### src/rtl/exec_alu_mc.sv
// Multi-cycle execute-stage ALU: single-cycle arithmetic/logic with x86 flags,
// plus bit-serial shifts and rotates that move one bit per clock.
module exec_alu_mc #(
    parameter int WIDTH = 16
) (
    input  logic             iClk,
    input  logic             iRst_n,
    input  logic             iStart,
    input  logic [4:0]       iFunc,
    input  logic [WIDTH-1:0] iA,
    input  logic [WIDTH-1:0] iB,
    input  logic [4:0]       iCount,
    input  logic [5:0]       iFlags,
    output logic             oBusy,
    output logic             oDone,
    output logic [WIDTH-1:0] oResult,
    output logic [5:0]       oFlags
);
    localparam int M = WIDTH - 1;

    typedef enum logic {IDLE, SHIFT} state_t;

    state_t           state, state_n;
    logic [WIDTH-1:0] work, work_n, result_n;
    logic             carry, carry_n;
    logic [4:0]       remaining, remaining_n;
    logic [2:0]       sh_op, sh_op_n;
    logic [5:0]       sh_flags, sh_flags_n, flags_n;
    logic             orig_msb, orig_msb_n, done_n;

    // Flag vector layout {OF,SF,ZF,AF,PF,CF}; PF is even parity of the low byte.
    function automatic logic [5:0] mk_flags(input logic of, input logic [WIDTH-1:0] r,
                                            input logic af, input logic cf);
        return {of, r[M], (r == '0), af, ~^r[7:0], cf};
    endfunction

    // Single-cycle datapath: one shared adder/subtractor covers ADD..CMP and INC/DEC/NEG.
    logic [WIDTH-1:0] x, y, ar, alu_res;
    logic [WIDTH:0]   arith;
    logic             cin, sub, ovf, aux;
    logic [5:0]       alu_flags;

    // NOTE: every always_comb output gets a default first so no path leaves it unassigned (no latch).
    always_comb begin
        x   = iA;
        y   = iB;
        cin = 1'b0;
        sub = 1'b0;
        case (iFunc)
            5'd2:        cin = iFlags[0];
            5'd3:        begin sub = 1'b1; cin = iFlags[0]; end
            5'd5, 5'd7:  sub = 1'b1;
            5'd16:       y = WIDTH'(1);
            5'd17:       begin y = WIDTH'(1); sub = 1'b1; end
            5'd18:       begin x = '0; y = iA; sub = 1'b1; end
            default:     ;
        endcase
        arith = sub ? ({1'b0, x} - {1'b0, y} - {{WIDTH{1'b0}}, cin})
                    : ({1'b0, x} + {1'b0, y} + {{WIDTH{1'b0}}, cin});
        ar  = arith[M:0];
        ovf = sub ? ((x[M] != y[M]) && (ar[M] != x[M]))
                  : ((x[M] == y[M]) && (ar[M] != x[M]));
        aux = x[4] ^ y[4] ^ ar[4];

        alu_res   = iA;
        alu_flags = iFlags;
        case (iFunc)
            5'd0, 5'd2, 5'd3, 5'd5, 5'd7, 5'd18: begin
                alu_res   = ar;
                alu_flags = mk_flags(ovf, ar, aux, arith[WIDTH]);
            end
            5'd16, 5'd17: begin
                alu_res   = ar;
                alu_flags = mk_flags(ovf, ar, aux, iFlags[0]);
            end
            5'd1: begin alu_res = iA | iB; alu_flags = mk_flags(1'b0, iA | iB, 1'b0, 1'b0); end
            5'd4: begin alu_res = iA & iB; alu_flags = mk_flags(1'b0, iA & iB, 1'b0, 1'b0); end
            5'd6: begin alu_res = iA ^ iB; alu_flags = mk_flags(1'b0, iA ^ iB, 1'b0, 1'b0); end
            5'd19: alu_res = ~iA;
            default: ;
        endcase
    end

    // One shift/rotate step; sh_op is iFunc[2:0] of opcodes 8-15.
    logic [WIDTH-1:0] sw;
    logic             sc, sof;
    logic [5:0]       shift_flags;

    always_comb begin
        case (sh_op)
            3'd0:    begin sw = {work[M-1:0], work[M]}; sc = work[M]; end
            3'd1:    begin sw = {work[0], work[M:1]};   sc = work[0]; end
            3'd2:    begin sw = {work[M-1:0], carry};   sc = work[M]; end
            3'd3:    begin sw = {carry, work[M:1]};     sc = work[0]; end
            3'd5:    begin sw = {1'b0, work[M:1]};      sc = work[0]; end
            3'd7:    begin sw = {work[M], work[M:1]};   sc = work[0]; end
            default: begin sw = {work[M-1:0], 1'b0};    sc = work[M]; end
        endcase
        case (sh_op)
            3'd1, 3'd3: sof = sw[M] ^ sw[M-1];
            3'd5:       sof = orig_msb;
            3'd7:       sof = 1'b0;
            default:    sof = sw[M] ^ sc;
        endcase
        // Shifts recompute ZF/SF/PF; rotates carry them over from the sampled flags.
        shift_flags = sh_op[2] ? mk_flags(sof, sw, 1'b0, sc) : {sof, sh_flags[4:1], sc};
    end

    always_comb begin
        state_n     = state;
        work_n      = work;
        carry_n     = carry;
        remaining_n = remaining;
        sh_op_n     = sh_op;
        sh_flags_n  = sh_flags;
        orig_msb_n  = orig_msb;
        done_n      = 1'b0;
        result_n    = oResult;
        flags_n     = oFlags;
        case (state)
            IDLE: if (iStart) begin
                if (iFunc[4:3] == 2'b01 && iCount != 5'd0) begin
                    state_n     = SHIFT;
                    work_n      = iA;
                    carry_n     = iFlags[0];
                    remaining_n = iCount;
                    sh_op_n     = iFunc[2:0];
                    sh_flags_n  = iFlags;
                    orig_msb_n  = iA[M];
                end else begin
                    done_n   = 1'b1;
                    result_n = (iFunc[4:3] == 2'b01) ? iA : alu_res;
                    flags_n  = (iFunc[4:3] == 2'b01) ? iFlags : alu_flags;
                end
            end
            SHIFT: begin
                work_n      = sw;
                carry_n     = sc;
                remaining_n = remaining - 5'd1;
                if (remaining == 5'd1) begin
                    state_n  = IDLE;
                    done_n   = 1'b1;
                    result_n = sw;
                    flags_n  = shift_flags;
                end
            end
            default: state_n = IDLE;
        endcase
    end

    // NOTE: sequential state uses non-blocking assignments so all registers update together.
    always_ff @(posedge iClk or negedge iRst_n) begin
        if (!iRst_n) begin
            state     <= IDLE;
            work      <= '0;
            carry     <= 1'b0;
            remaining <= '0;
            sh_op     <= '0;
            sh_flags  <= '0;
            orig_msb  <= 1'b0;
            oDone     <= 1'b0;
            oResult   <= '0;
            oFlags    <= '0;
        end else begin
            state     <= state_n;
            work      <= work_n;
            carry     <= carry_n;
            remaining <= remaining_n;
            sh_op     <= sh_op_n;
            sh_flags  <= sh_flags_n;
            orig_msb  <= orig_msb_n;
            oDone     <= done_n;
            oResult   <= result_n;
            oFlags    <= flags_n;
        end
    end

    assign oBusy = (state == SHIFT);
endmodule

### config.mk
export PLATFORM = asap7
export DESIGN_NAME = exec_alu_mc
export DESIGN_NICKNAME = d
export VERILOG_FILES = /design/src/rtl/exec_alu_mc.sv
export SDC_FILE = /design/constraint.sdc
export NUM_CORES = 1
export LEC_CHECK = 0
export BUFFER_PORTS_ARGS = -buffer_cell BUFx2_ASAP7_75t_R
export CAP_MARGIN = 20
export CORE_MARGIN = 1
export CORE_UTILIZATION = 62
export CORNER = WC
export CTS_CLUSTER_SIZE = 28
export DETAILED_ROUTE_END_ITERATION = 10
export PLACE_DENSITY = 0.94
export SYNTH_ARGS = -nofsm -noshare
export SYNTH_HDL_FRONTEND = slang
export SYNTH_SLANG_ARGS = --single-unit
### constraint.sdc
# times in ps, capacitances in fF
create_clock -name iClk -period 2470 [get_ports iClk]
set_input_delay 123.5 -clock iClk [delete_from_list [all_inputs] [get_ports iClk]]
set_output_delay 123.5 -clock iClk [all_outputs]
set_load 10 [all_outputs]
==> results of run 1 <==
## layout by cell type (no fill, tap or decap), types with 3 or more instances in the layout
cell and instances:
XNOR2x2 86, NOR2x1 49, INVx1 74, MAJx2 19, AND4x1 21, AO21x1 132
OR4x1 17, AND5x1 4, OR2x2 23, XOR2x2 10, BUFx4 5, OA31x2 21
AND3x1 24, BUFx2 85, AND2x2 64, XNOR2x1 7, OA211x2 51, AO32x1 10
OR3x1 40, AOI22x1 5, AO22x1 6, OR5x1 4, AND2x4 3, TIEHIx1 54
OAI22x1 5, OAI21x1 25, AO31x2 4, AO221x1 15, AOI211x1 7, DFFASRHQNx1 54
OA21x2 40, AOI21x1 41, NAND2x1 63
## state kept, by name, summed over array words and instances, names as in the netlist
| name | count |
|---|---|
| sh_flags | 4 |
| carry | 1 |
| oFlags | 6 |
| oBusy | 1 |
| remaining | 5 |
| sh_op | 3 |
| orig_msb | 1 |
| work | 16 |
| oDone | 1 |
| oResult | 16 |
## critical path, stage by stage
cell and delay (ps):
BUFx2 60, INVx1 49, BUFx2 84, OR3x2 149, AO21x1 60, OA211x2 63
AO32x1 62, XNOR2x1 41, AND2x4 33, AO21x1 46, OR4x1 61, OR4x1 68
NOR3x1 24, AND5x1 62, OA211x2 41
## stage by stage
step	total power [µW]	hold slack, ps	utilization [%]
after floorplan	166	79.0	-
after global placement	180	82.1	65.9
after detailed placement	182	82.7	65.9
after CTS	191	65.9	66.2
after global routing	198	62.7	66.2
final	193	66.1	66.2
## cell families (layout without fill, tap and decap cells)
| kind of cell | Yosys count | count (layout) | share of synthesized area (%) |
|---|---|---|---|
| AO/OA/AOI/OAI | 370 | 370 | 35.2 |
| AND/OR/NAND/NOR | 319 | 319 | 24.0 |
| buffers and inverters | 159 | 166 | 8.24 |
| XOR/XNOR | 103 | 103 | 13.6 |
| flip-flops | 54 | 54 | 16.8 |
| adder cells (fa/ha/maj) | 20 | 20 | 2.21 |
| other | 1 | 54 | 0.0358 |
## power by group through the flow
stage / sequential [µW] / clock, µW / combinational (µW)
floorplan: 43.3 / 0 / 122
global placement: 45.1 / 0 / 135
detailed placement: 45.3 / 0 / 137
CTS: 44.7 / 9.49 / 137
global route: 45.5 / 9.94 / 143
finish: 44.9 / 9.48 / 138
## metal layers
| layer | part of all wire (%) | global-route usage, % |
|---|---|---|
| M2 | 30 | 32.0 |
| M3 | 50 | 29.0 |
| M4 | 17 | 2.93 |
| M5 | 3.3 | 3.15 |
| M6 | 0 | 0 |
| M7 | 0.16 | 0.219 |
## area by class of cell
type                    count  share of cell area [%]
inverters                  75                    2.58
clock buffers               6                   0.457
tie cells                  54                    1.85
clock inverters             1                  0.0686
flip-flops and latches     54                    16.1
multi-input cells         812                    71.8
repair buffers             84                    4.80
well taps                 102                    2.33
## how the worst min path moves through the flow
stage | to | cells past startpoint
CTS | remaining[4]$_DFFE_PN0P_ | 2
floorplan | oResult[4]$_DFFE_PN0P_ | 1
global placement | oResult[5]$_DFFE_PN0P_ | 1
global route | remaining[4]$_DFFE_PN0P_ | 2
finish | remaining[4]$_DFFE_PN0P_ | 2
detailed placement | oResult[4]$_DFFE_PN0P_ | 1
==> results_dict.tcl, run 1 <==
set metrics [dict create \
    slew_viol_final 0 \
    fin_setup_tns_ps 0 \
    netlist_area_um2 122 \
    dieArea_um2 257 \
    tightest_slew_ps 251 \
    drtIter0Drc 366 \
    synth-main-ff-cell "DFFASRHQNx1" \
    hold_violations 0 \
    totalWireLength_mm 3.08 \
    r2r_slack_ps 1761 \
    die_y_um 16.0 \
    yosysWarnings 1 \
    postCtsSetupBuffers 0 \
    antenna_cells 0 \
    area_growth_pct 4.34 \
    seqPwrFrac_pct 23.3 \
    dpl-instance-area_um2 127 \
    clk_pin_slew_ps 42 \
    cts_hold_buffers 0 \
    maxCapViolations 0 \
    yosysSeqAreaShare_pct 16.8 \
    min_from "iCount[4]" \
    async_flop_share_pct 100 \
    grt_max_degree 39 \
    io_buffers 74 \
    vias 10400 \
    cts_buffer_depth 2 \
    ir_drop_mv 0.836 \
    cts_inserted_buffers 5 \
    yosysMostFrequentCell "AO21x1" \
    cts-htree-levels 2 \
    layout.nets 1138 \
    rows 51 \
    setup_viol 0 \
    fin_crit_ps 987 \
    placed_cells 1181 \
    netlist_top_cells_count "132 x AO21x1, 86 x XNOR2x2, 75 x INVx1" \
    p_switching_uw 88.7 \
    swShare_pct 46.0 \
    rsz0062_at_grt "false" \
    dpl.hpwl_mm 2.40 \
    crit_path_max_fanout 33 \
    grtUsageTotal_pct 13.9 \
    crit_arrival_ps 1045 \
    crit_path_start_kind "input port" \
    synthCells 1026 \
    gr-total-overflow 0 \
    cp_data_required_time_ps 2528 \
    min-delay-path-class "input port to flip-flop" \
    p_clk_share_pct 4.9 \
    timing.critical_path.to_type "flip-flop" \
    cts_resized 0 \
    drc 0 \
    status "finished clean" \
    r2r-end "oFlags[1]$_DFFE_PN0P_" \
    nFillCells 984 \
    route.m3.wl_mm 1.52 \
    drive_gt1_share_pct 38.9 \
    power.leakage_uw 1.22 \
    m2_length_um 937 \
    synth.area.top_cells "DFFASRHQNx1 17%, XNOR2x2 11%, AO21x1 9.4%, OA211x2 4.9%, AND2x2 4.6%" \
    multi_input_area_um2 91.6 \
    power_density_nw_per_um2 1510 \
    wl_per_cell_um 2.59 \
    final_cells 1188 \
    cts_root_buf "BUFx4" \
    startpoint "iFunc[4]" \
    die_w_um 16.0 \
    fin_area_um2 128 \
    synth-seq-cells 54 \
    relSlewSlack_pct 21.6 \
    dp_slack_ps 1411 \
    p_comb_share_pct 71.8 \
    initial_core_util_pct 63.4 \
    r2r_cells 10 \
    pin_count 75 \
    via_per_inst 8.75 \
    grt_pass1_vias 9072 \
    avgSynthCellArea_um2 0.119 \
    layout_setup_ws_ps 1483 \
    seq_area_um2 20.5 \
    route.m4.wl_um 508 \
    path_class "input port to flip-flop" \
    insertion_delay_ps 86 \
    post-route-period-util_pct 40.0 \
    grt_pass1_wl_mm 4.70 \
    antenna_left 0 \
    internal_power_uw 103 \
    ys_types 47 \
    critPathCapture "oFlags[3]$_DFFE_PN0P_" \
    cts_tree "built" \
    coreArea_um2 193 \
    yosysTopAreaCell "DFFASRHQNx1" \
    drtPass1Iterations 4 \
    synth_top_area_share_pct 16.8 \
    clock-sinks 54 \
    rr_startpoint "sh_op[0]$_DFFE_PN0P_" \
    fin_worst_skew_ps 7.01 \
    gp_congestion 0.662 \
    fmax_mhz 1010 \
]
(Power assumes the default switching activity.)
==> run 2, diff against run 1 <==
==> constraint.sdc (replaced) <==
# times in ps, capacitances in fF
create_clock -name iClk -period 980 [get_ports iClk]
set_input_delay 49 -clock iClk [delete_from_list [all_inputs] [get_ports iClk]]
set_output_delay 49 -clock iClk [all_outputs]
set_load 10 [all_outputs]
==> results_dict.tcl, run 2 (same netlist as run 1, synthesis figures left out) <==
set metrics [dict create \
    startpoint "iFunc[3]" \
    m2_length_um 935 \
    route.m4.wl_um 555 \
    rows 51 \
    final_common_cell "AO21x1" \
    setup_viol 0 \
    seq_area_um2 20.5 \
    dpl.hpwl_mm 2.48 \
    via_per_inst 8.78 \
    min-delay-path-class "input port to flip-flop" \
    grt_max_degree 41 \
    grt_pass1_vias 9097 \
    tightest_slew_ps 250 \
    antenna_cells 0 \
    nFillCells 979 \
    min_from "iCount[1]" \
    drc 0 \
    top_layer_used "M5" \
    crit_path_max_fanout 23 \
    post-route-period-util_pct 82.1 \
    layout.nets 1150 \
    dieArea_um2 257 \
    rr_startpoint "sh_op[0]$_DFFE_PN0P_" \
    critPathSlowestCell "FAx1" \
    grtUsageTotal_pct 14.3 \
    cts_root_buf "BUFx4" \
    crit_path_start_kind "input port" \
    grt_pass1_wl_mm 4.78 \
    drtPass1Iterations 4 \
    cpPeakStageDelay_ps 124 \
    cp_data_required_time_ps 1038 \
    gr-total-overflow 0 \
    fmax_mhz 1240 \
    timing.critical_path.to_type "flip-flop" \
    clk_pin_slew_ps 48 \
    fin_setup_tns_ps 0 \
    cts_tree "built" \
    power_density_nw_per_um2 3790 \
    final_core_util_pct 66.7 \
    r2r_slack_ps 376 \
    antenna_left 0 \
    hold_violations 0 \
    drive_gt1_share_pct 39.6 \
    crit_arrival_ps 862 \
    rsz0062_at_grt "false" \
    route.m3.wl_mm 1.51 \
    coreArea_um2 193 \
    cts_inserted_buffers 5 \
    insertion_delay_ps 89 \
    wl_per_cell_um 2.63 \
    crit_chain "BUFx2 -> OR2x6 -> OR3x1 -> AND3x1 -> NOR2x1 -> FAx1 -> NOR2x1 -> AO21x1 -> XNOR2x2 -> XOR2x2 -> AND3x1 -> OA211x2 -> OR4x1 -> XNOR2x1 -> OA211x2 -> OAI22x1" \
    initial_core_util_pct 63.4 \
    die_y_um 16.0 \
    drtIter0Drc 346 \
    power.leakage_uw 1.24 \
    fin_crit_ps 804 \
    status "finished clean" \
    area_growth_pct 5.13 \
    maxCapViolations 0 \
    path_class "input port to flip-flop" \
    totalWireLength_mm 3.16 \
    cts_buffer_depth 2 \
    gp_congestion 0.652 \
    slew_viol_final 0 \
    multi_input_area_um2 91.6 \
    fin_worst_skew_ps 7.84 \
    final_cell_mix "132 x AO21x1, 96 x BUFx2, 86 x XNOR2x2" \
    clock-sinks 54 \
    io_buffers 74 \
    die_w_um 16.0 \
    ir_drop_mv 2.07 \
    vias 10500 \
    top_regs "oResult x16, work x16, oFlags x6" \
    cts-htree-levels 2 \
    pin_count 75 \
    relSlewSlack_pct 21.8 \
]
-- run 2: report_power, final --
group	switching (µW)	total [µW]	internal, µW
combinational	186	348	161
clock	16.6	25.4	8.81
sequential	22.7	113	89.9
total	225	487	260
-- run 2: per-stage QoR --
stage                     power (µW)  std cells  hold slack (ps)  cell area, µm²  setup WS, ps
after global routing             500       1201             7.65             128           159
after global placement           453       1188             82.4             127           109
after CTS                        482       1201             9.25             128           190
final                            487       1201             9.00             128           176
after detailed placement         458       1188             83.7             127          93.1
after floorplan                  416       1079             20.8             125           150
-- run 2: layer usage --
metal | GRT usage [%] | up-vias
M3 | 28.9 | 1150
M1 | - | 3723
M6 | 0 | 0
M2 | 33.0 | 5510
M5 | 4.25 | 0
M4 | 3.34 | 156
M7 | 0 | -
-- run 2: critical path: cells and delay by family --
family	cells	cell delay, ps
fa+ha+maj	1	124
compound gates	4	159
xor+xnor	3	145
simple gates	7	333
buf+inv	1	47
-- run 2: final timing paths --
path | endpoint | cells past startpoint
setup / recovery | oFlags[1]$_DFFE_PN0P_ | 16
hold / removal | remaining[1]$_DFFE_PN0P_ | 3
setup reg to reg | oFlags[1]$_DFFE_PN0P_ | 9
hold reg to reg | oResult[4]$_DFFE_PN0P_ | 1
max in group asynchronous | remaining[2]$_DFFE_PN0P_ | 3
min in group asynchronous | oDone$_DFF_PN0_ | 2
-- run 2: cell type report --
cell class | instances | area share, %
Tap cell | 102 | 2.32
Sequential cell | 54 | 15.9
Timing Repair Buffer | 96 | 5.46
Clock inverter | 2 | 0.125
Clock buffer | 6 | 0.454
Tie cell | 54 | 1.84
Multi-Input combinational cell | 812 | 71.3
Inverter | 75 | 2.56
-- run 2: timing repair --
item / 4_1_cts / 5_1_grt
gates resized for setup: 0 / 0
hold buffers: 5 / 0
endpoints found under the hold margin: 34 / 0
setup buffers: 0 / 0
==> run 3, diff against run 2 <==
--- a/config.mk
+++ b/config.mk
@@ -8,11 +8,11 @@
 export BUFFER_PORTS_ARGS = -buffer_cell BUFx2_ASAP7_75t_R
 export CAP_MARGIN = 20
 export CORE_MARGIN = 1
-export CORE_UTILIZATION = 62
+export CORE_UTILIZATION = 56
 export CORNER = WC
 export CTS_CLUSTER_SIZE = 28
 export DETAILED_ROUTE_END_ITERATION = 10
-export PLACE_DENSITY = 0.94
+export PLACE_DENSITY = 0.9
 export SYNTH_ARGS = -nofsm -noshare
 export SYNTH_HDL_FRONTEND = slang
 export SYNTH_SLANG_ARGS = --single-unit
==> constraint.sdc (replaced) <==
# times in ps, capacitances in fF
create_clock -name iClk -period 709 [get_ports iClk]
set_input_delay 35.45 -clock iClk [delete_from_list [all_inputs] [get_ports iClk]]
set_output_delay 35.45 -clock iClk [all_outputs]
set_load 10 [all_outputs]
==> results_dict.tcl, run 3 (same netlist as run 1, synthesis figures left out) <==
set metrics [dict create \
    status "finished clean" \
    gr-total-overflow 0 \
    io_buffers 74 \
    cp_data_required_time_ps 757 \
    antenna_cells 0 \
    fin_worst_skew_ps 6.34 \
    rr_startpoint "sh_op[0]$_DFFE_PN0P_" \
    r2r-end "oFlags[1]$_DFFE_PN0P_" \
    grt_max_degree 40 \
    drtIter0Drc 347 \
    clk_pin_slew_ps 42 \
    rsz0062_at_grt "false" \
    slew_viol_final 0 \
    setup_viol 0 \
    wl_per_cell_um 2.31 \
    cpPeakStageDelay_ps 88 \
    totalWireLength_mm 3.13 \
    hold_violations 0 \
    hold_depth 3 \
    tightest_slew_ps 263 \
    timing.critical_path.to_type "flip-flop" \
    area_growth_pct 15.3 \
    crit_arrival_ps 741 \
    vias 11000 \
    power_density_nw_per_um2 4950 \
    crit_path_start_kind "input port" \
    coreArea_um2 215 \
    layout.nets 1297 \
    fin_crit_ps 693 \
    cts-htree-levels 2 \
    crit_chain "BUFx2 -> OR2x6 -> OR4x1 -> AND3x2 -> NOR2x1 -> FAx1 -> NOR2x1 -> AO21x1 -> XNOR2x2 -> XOR2x2 -> AND3x1 -> OA211x2 -> OR4x1 -> XNOR2x1 -> OA211x2 -> OAI22x1" \
    pin_count 75 \
    cts_tree "built" \
    dieArea_um2 281 \
    maxCapViolations 0 \
    initial_core_util_pct 56.9 \
    min_to "sh_flags[2]$_DFFE_PN0P_" \
    cts_buffer_depth 2 \
    antenna_left 0 \
    worst_hold_slack_ps 2.36 \
    fin_area_um2 141 \
    final_common_cell "BUFx2" \
    final_cell_mix "208 x BUFx2, 132 x AO21x1, 86 x XNOR2x2" \
    p_total_uw 697 \
    placed_cells 1338 \
    crit_path_max_fanout 9 \
    cts_inserted_buffers 5 \
    drc 0 \
    top_regs "oResult x16, work x16, oFlags x6" \
    grt_pass1_vias 9543 \
    nFillCells 1070 \
    fmax_mhz 1440 \
    dpl-instance-area_um2 139 \
    final_cells 1354 \
    clock-sinks 54 \
    r2r_cells 10 \
    path_class "input port to flip-flop" \
    grtUsageTotal_pct 13.1 \
    via_per_inst 8.10 \
    die_w_um 16.8 \
    startpoint "iFunc[2]" \
    min_from "iFlags[2]" \
    post-route-period-util_pct 97.8 \
    drive_gt1_share_pct 47.0 \
    dpl.hpwl_mm 2.58 \
    r2r_slack_ps 111 \
    gp_congestion 0.624 \
    min-delay-path-class "input port to flip-flop" \
    ir_drop_mv 3.01 \
    rows 54 \
    power.leakage_uw 1.44 \
    die_y_um 16.8 \
    relSlewSlack_pct 17.8 \
    cts_root_buf "BUFx4" \
    insertion_delay_ps 86 \
    drtPass1Iterations 4 \
    grt_pass1_wl_mm 4.83 \
    critPathSlowestCell "FAx1" \
]
[run 3: changes by cell type in the layout (fill, tap and decap cells not counted), moves of 2 or more]
cell / delta
BUFx3: +23
INVx1: -2
BUFx2: +112
BUFx6f: +12
[run 3: layer usage]
metal	wire length (µm)	GRT usage, %	up-vias	share of wire [%]
M1	-	-	4016	-
M2	953	30.9	5740	30
M3	1550	27.8	1093	50
M4	528	2.20	111	17
M5	89	2.38	3	2.8
M6	1	0	0	0.032
M7	0	0	-	0
[run 3: layout make-up]
class | instances | area [µm²] | share of cell area [%]
flip-flops and latches | 54 | 20.5 | 14.5
tie cells | 54 | 2.36 | 1.68
clock buffers | 8 | 0.962 | 0.683
multi-input cells | 812 | 91.6 | 65.1
well taps | 108 | 3.15 | 2.24
repair buffers | 243 | 18.9 | 13.4
inverters | 75 | 3.34 | 2.37
[run 3: per-stage QoR]
step	worst slack [ps]	setup TNS [ps]	util, %
finish	15.7	0	65.5
detailed placement	-72.4	-435	64.8
CTS	20.4	0	65.5
global route	0.726	0	65.5
floorplan	-70.8	-141	-
global placement	-59.7	-328	64.8
[run 3: timing repair]
| action | 4_1_cts | 5_1_grt |
|---|---|---|
| hold buffers | 6 | 2 |
| endpoints found under the hold margin | 35 | 2 |
| setup buffers | 0 | 0 |
| resized for setup | 0 | 0 |
| setup endpoints to repair | 0 | 0 |
[run 3: worst max-delay path by stage]
stage | endpoint | slack [ps] | depth (start not counted)
2_1_floorplan | oFlags[1]$_DFFE_PN0P_ | -71 | 17
3_3_place_gp | oFlags[1]$_DFFE_PN0P_ | -60 | 16
3_5_place_dp | oFlags[1]$_DFFE_PN0P_ | -72 | 16
4_1_cts | oFlags[1]$_DFFE_PN0P_ | 20 | 16
5_1_grt | oFlags[1]$_DFFE_PN0P_ | 0.7 | 16
6_report | oFlags[1]$_DFFE_PN0P_ | 16 | 16
[run 3: critical path, delay by kind of cell]
kind,cells,cell delay (ps)
and+or+nand+nor,7,288
AOI/OAI and AO/OA,4,163
xor gates and xnor gates,3,131
adders and majority gates,1,88
buffers and inverters,1,34
[run 3: report_power, final]
| part | leakage, µW | total, µW | switching, µW | internal, µW |
|---|---|---|---|---|
| registers | 0.131 | 156 | 31.6 | 124 |
| clock network | 0.0167 | 40.1 | 20.7 | 19.4 |
| logic | 1.30 | 501 | 260 | 240 |
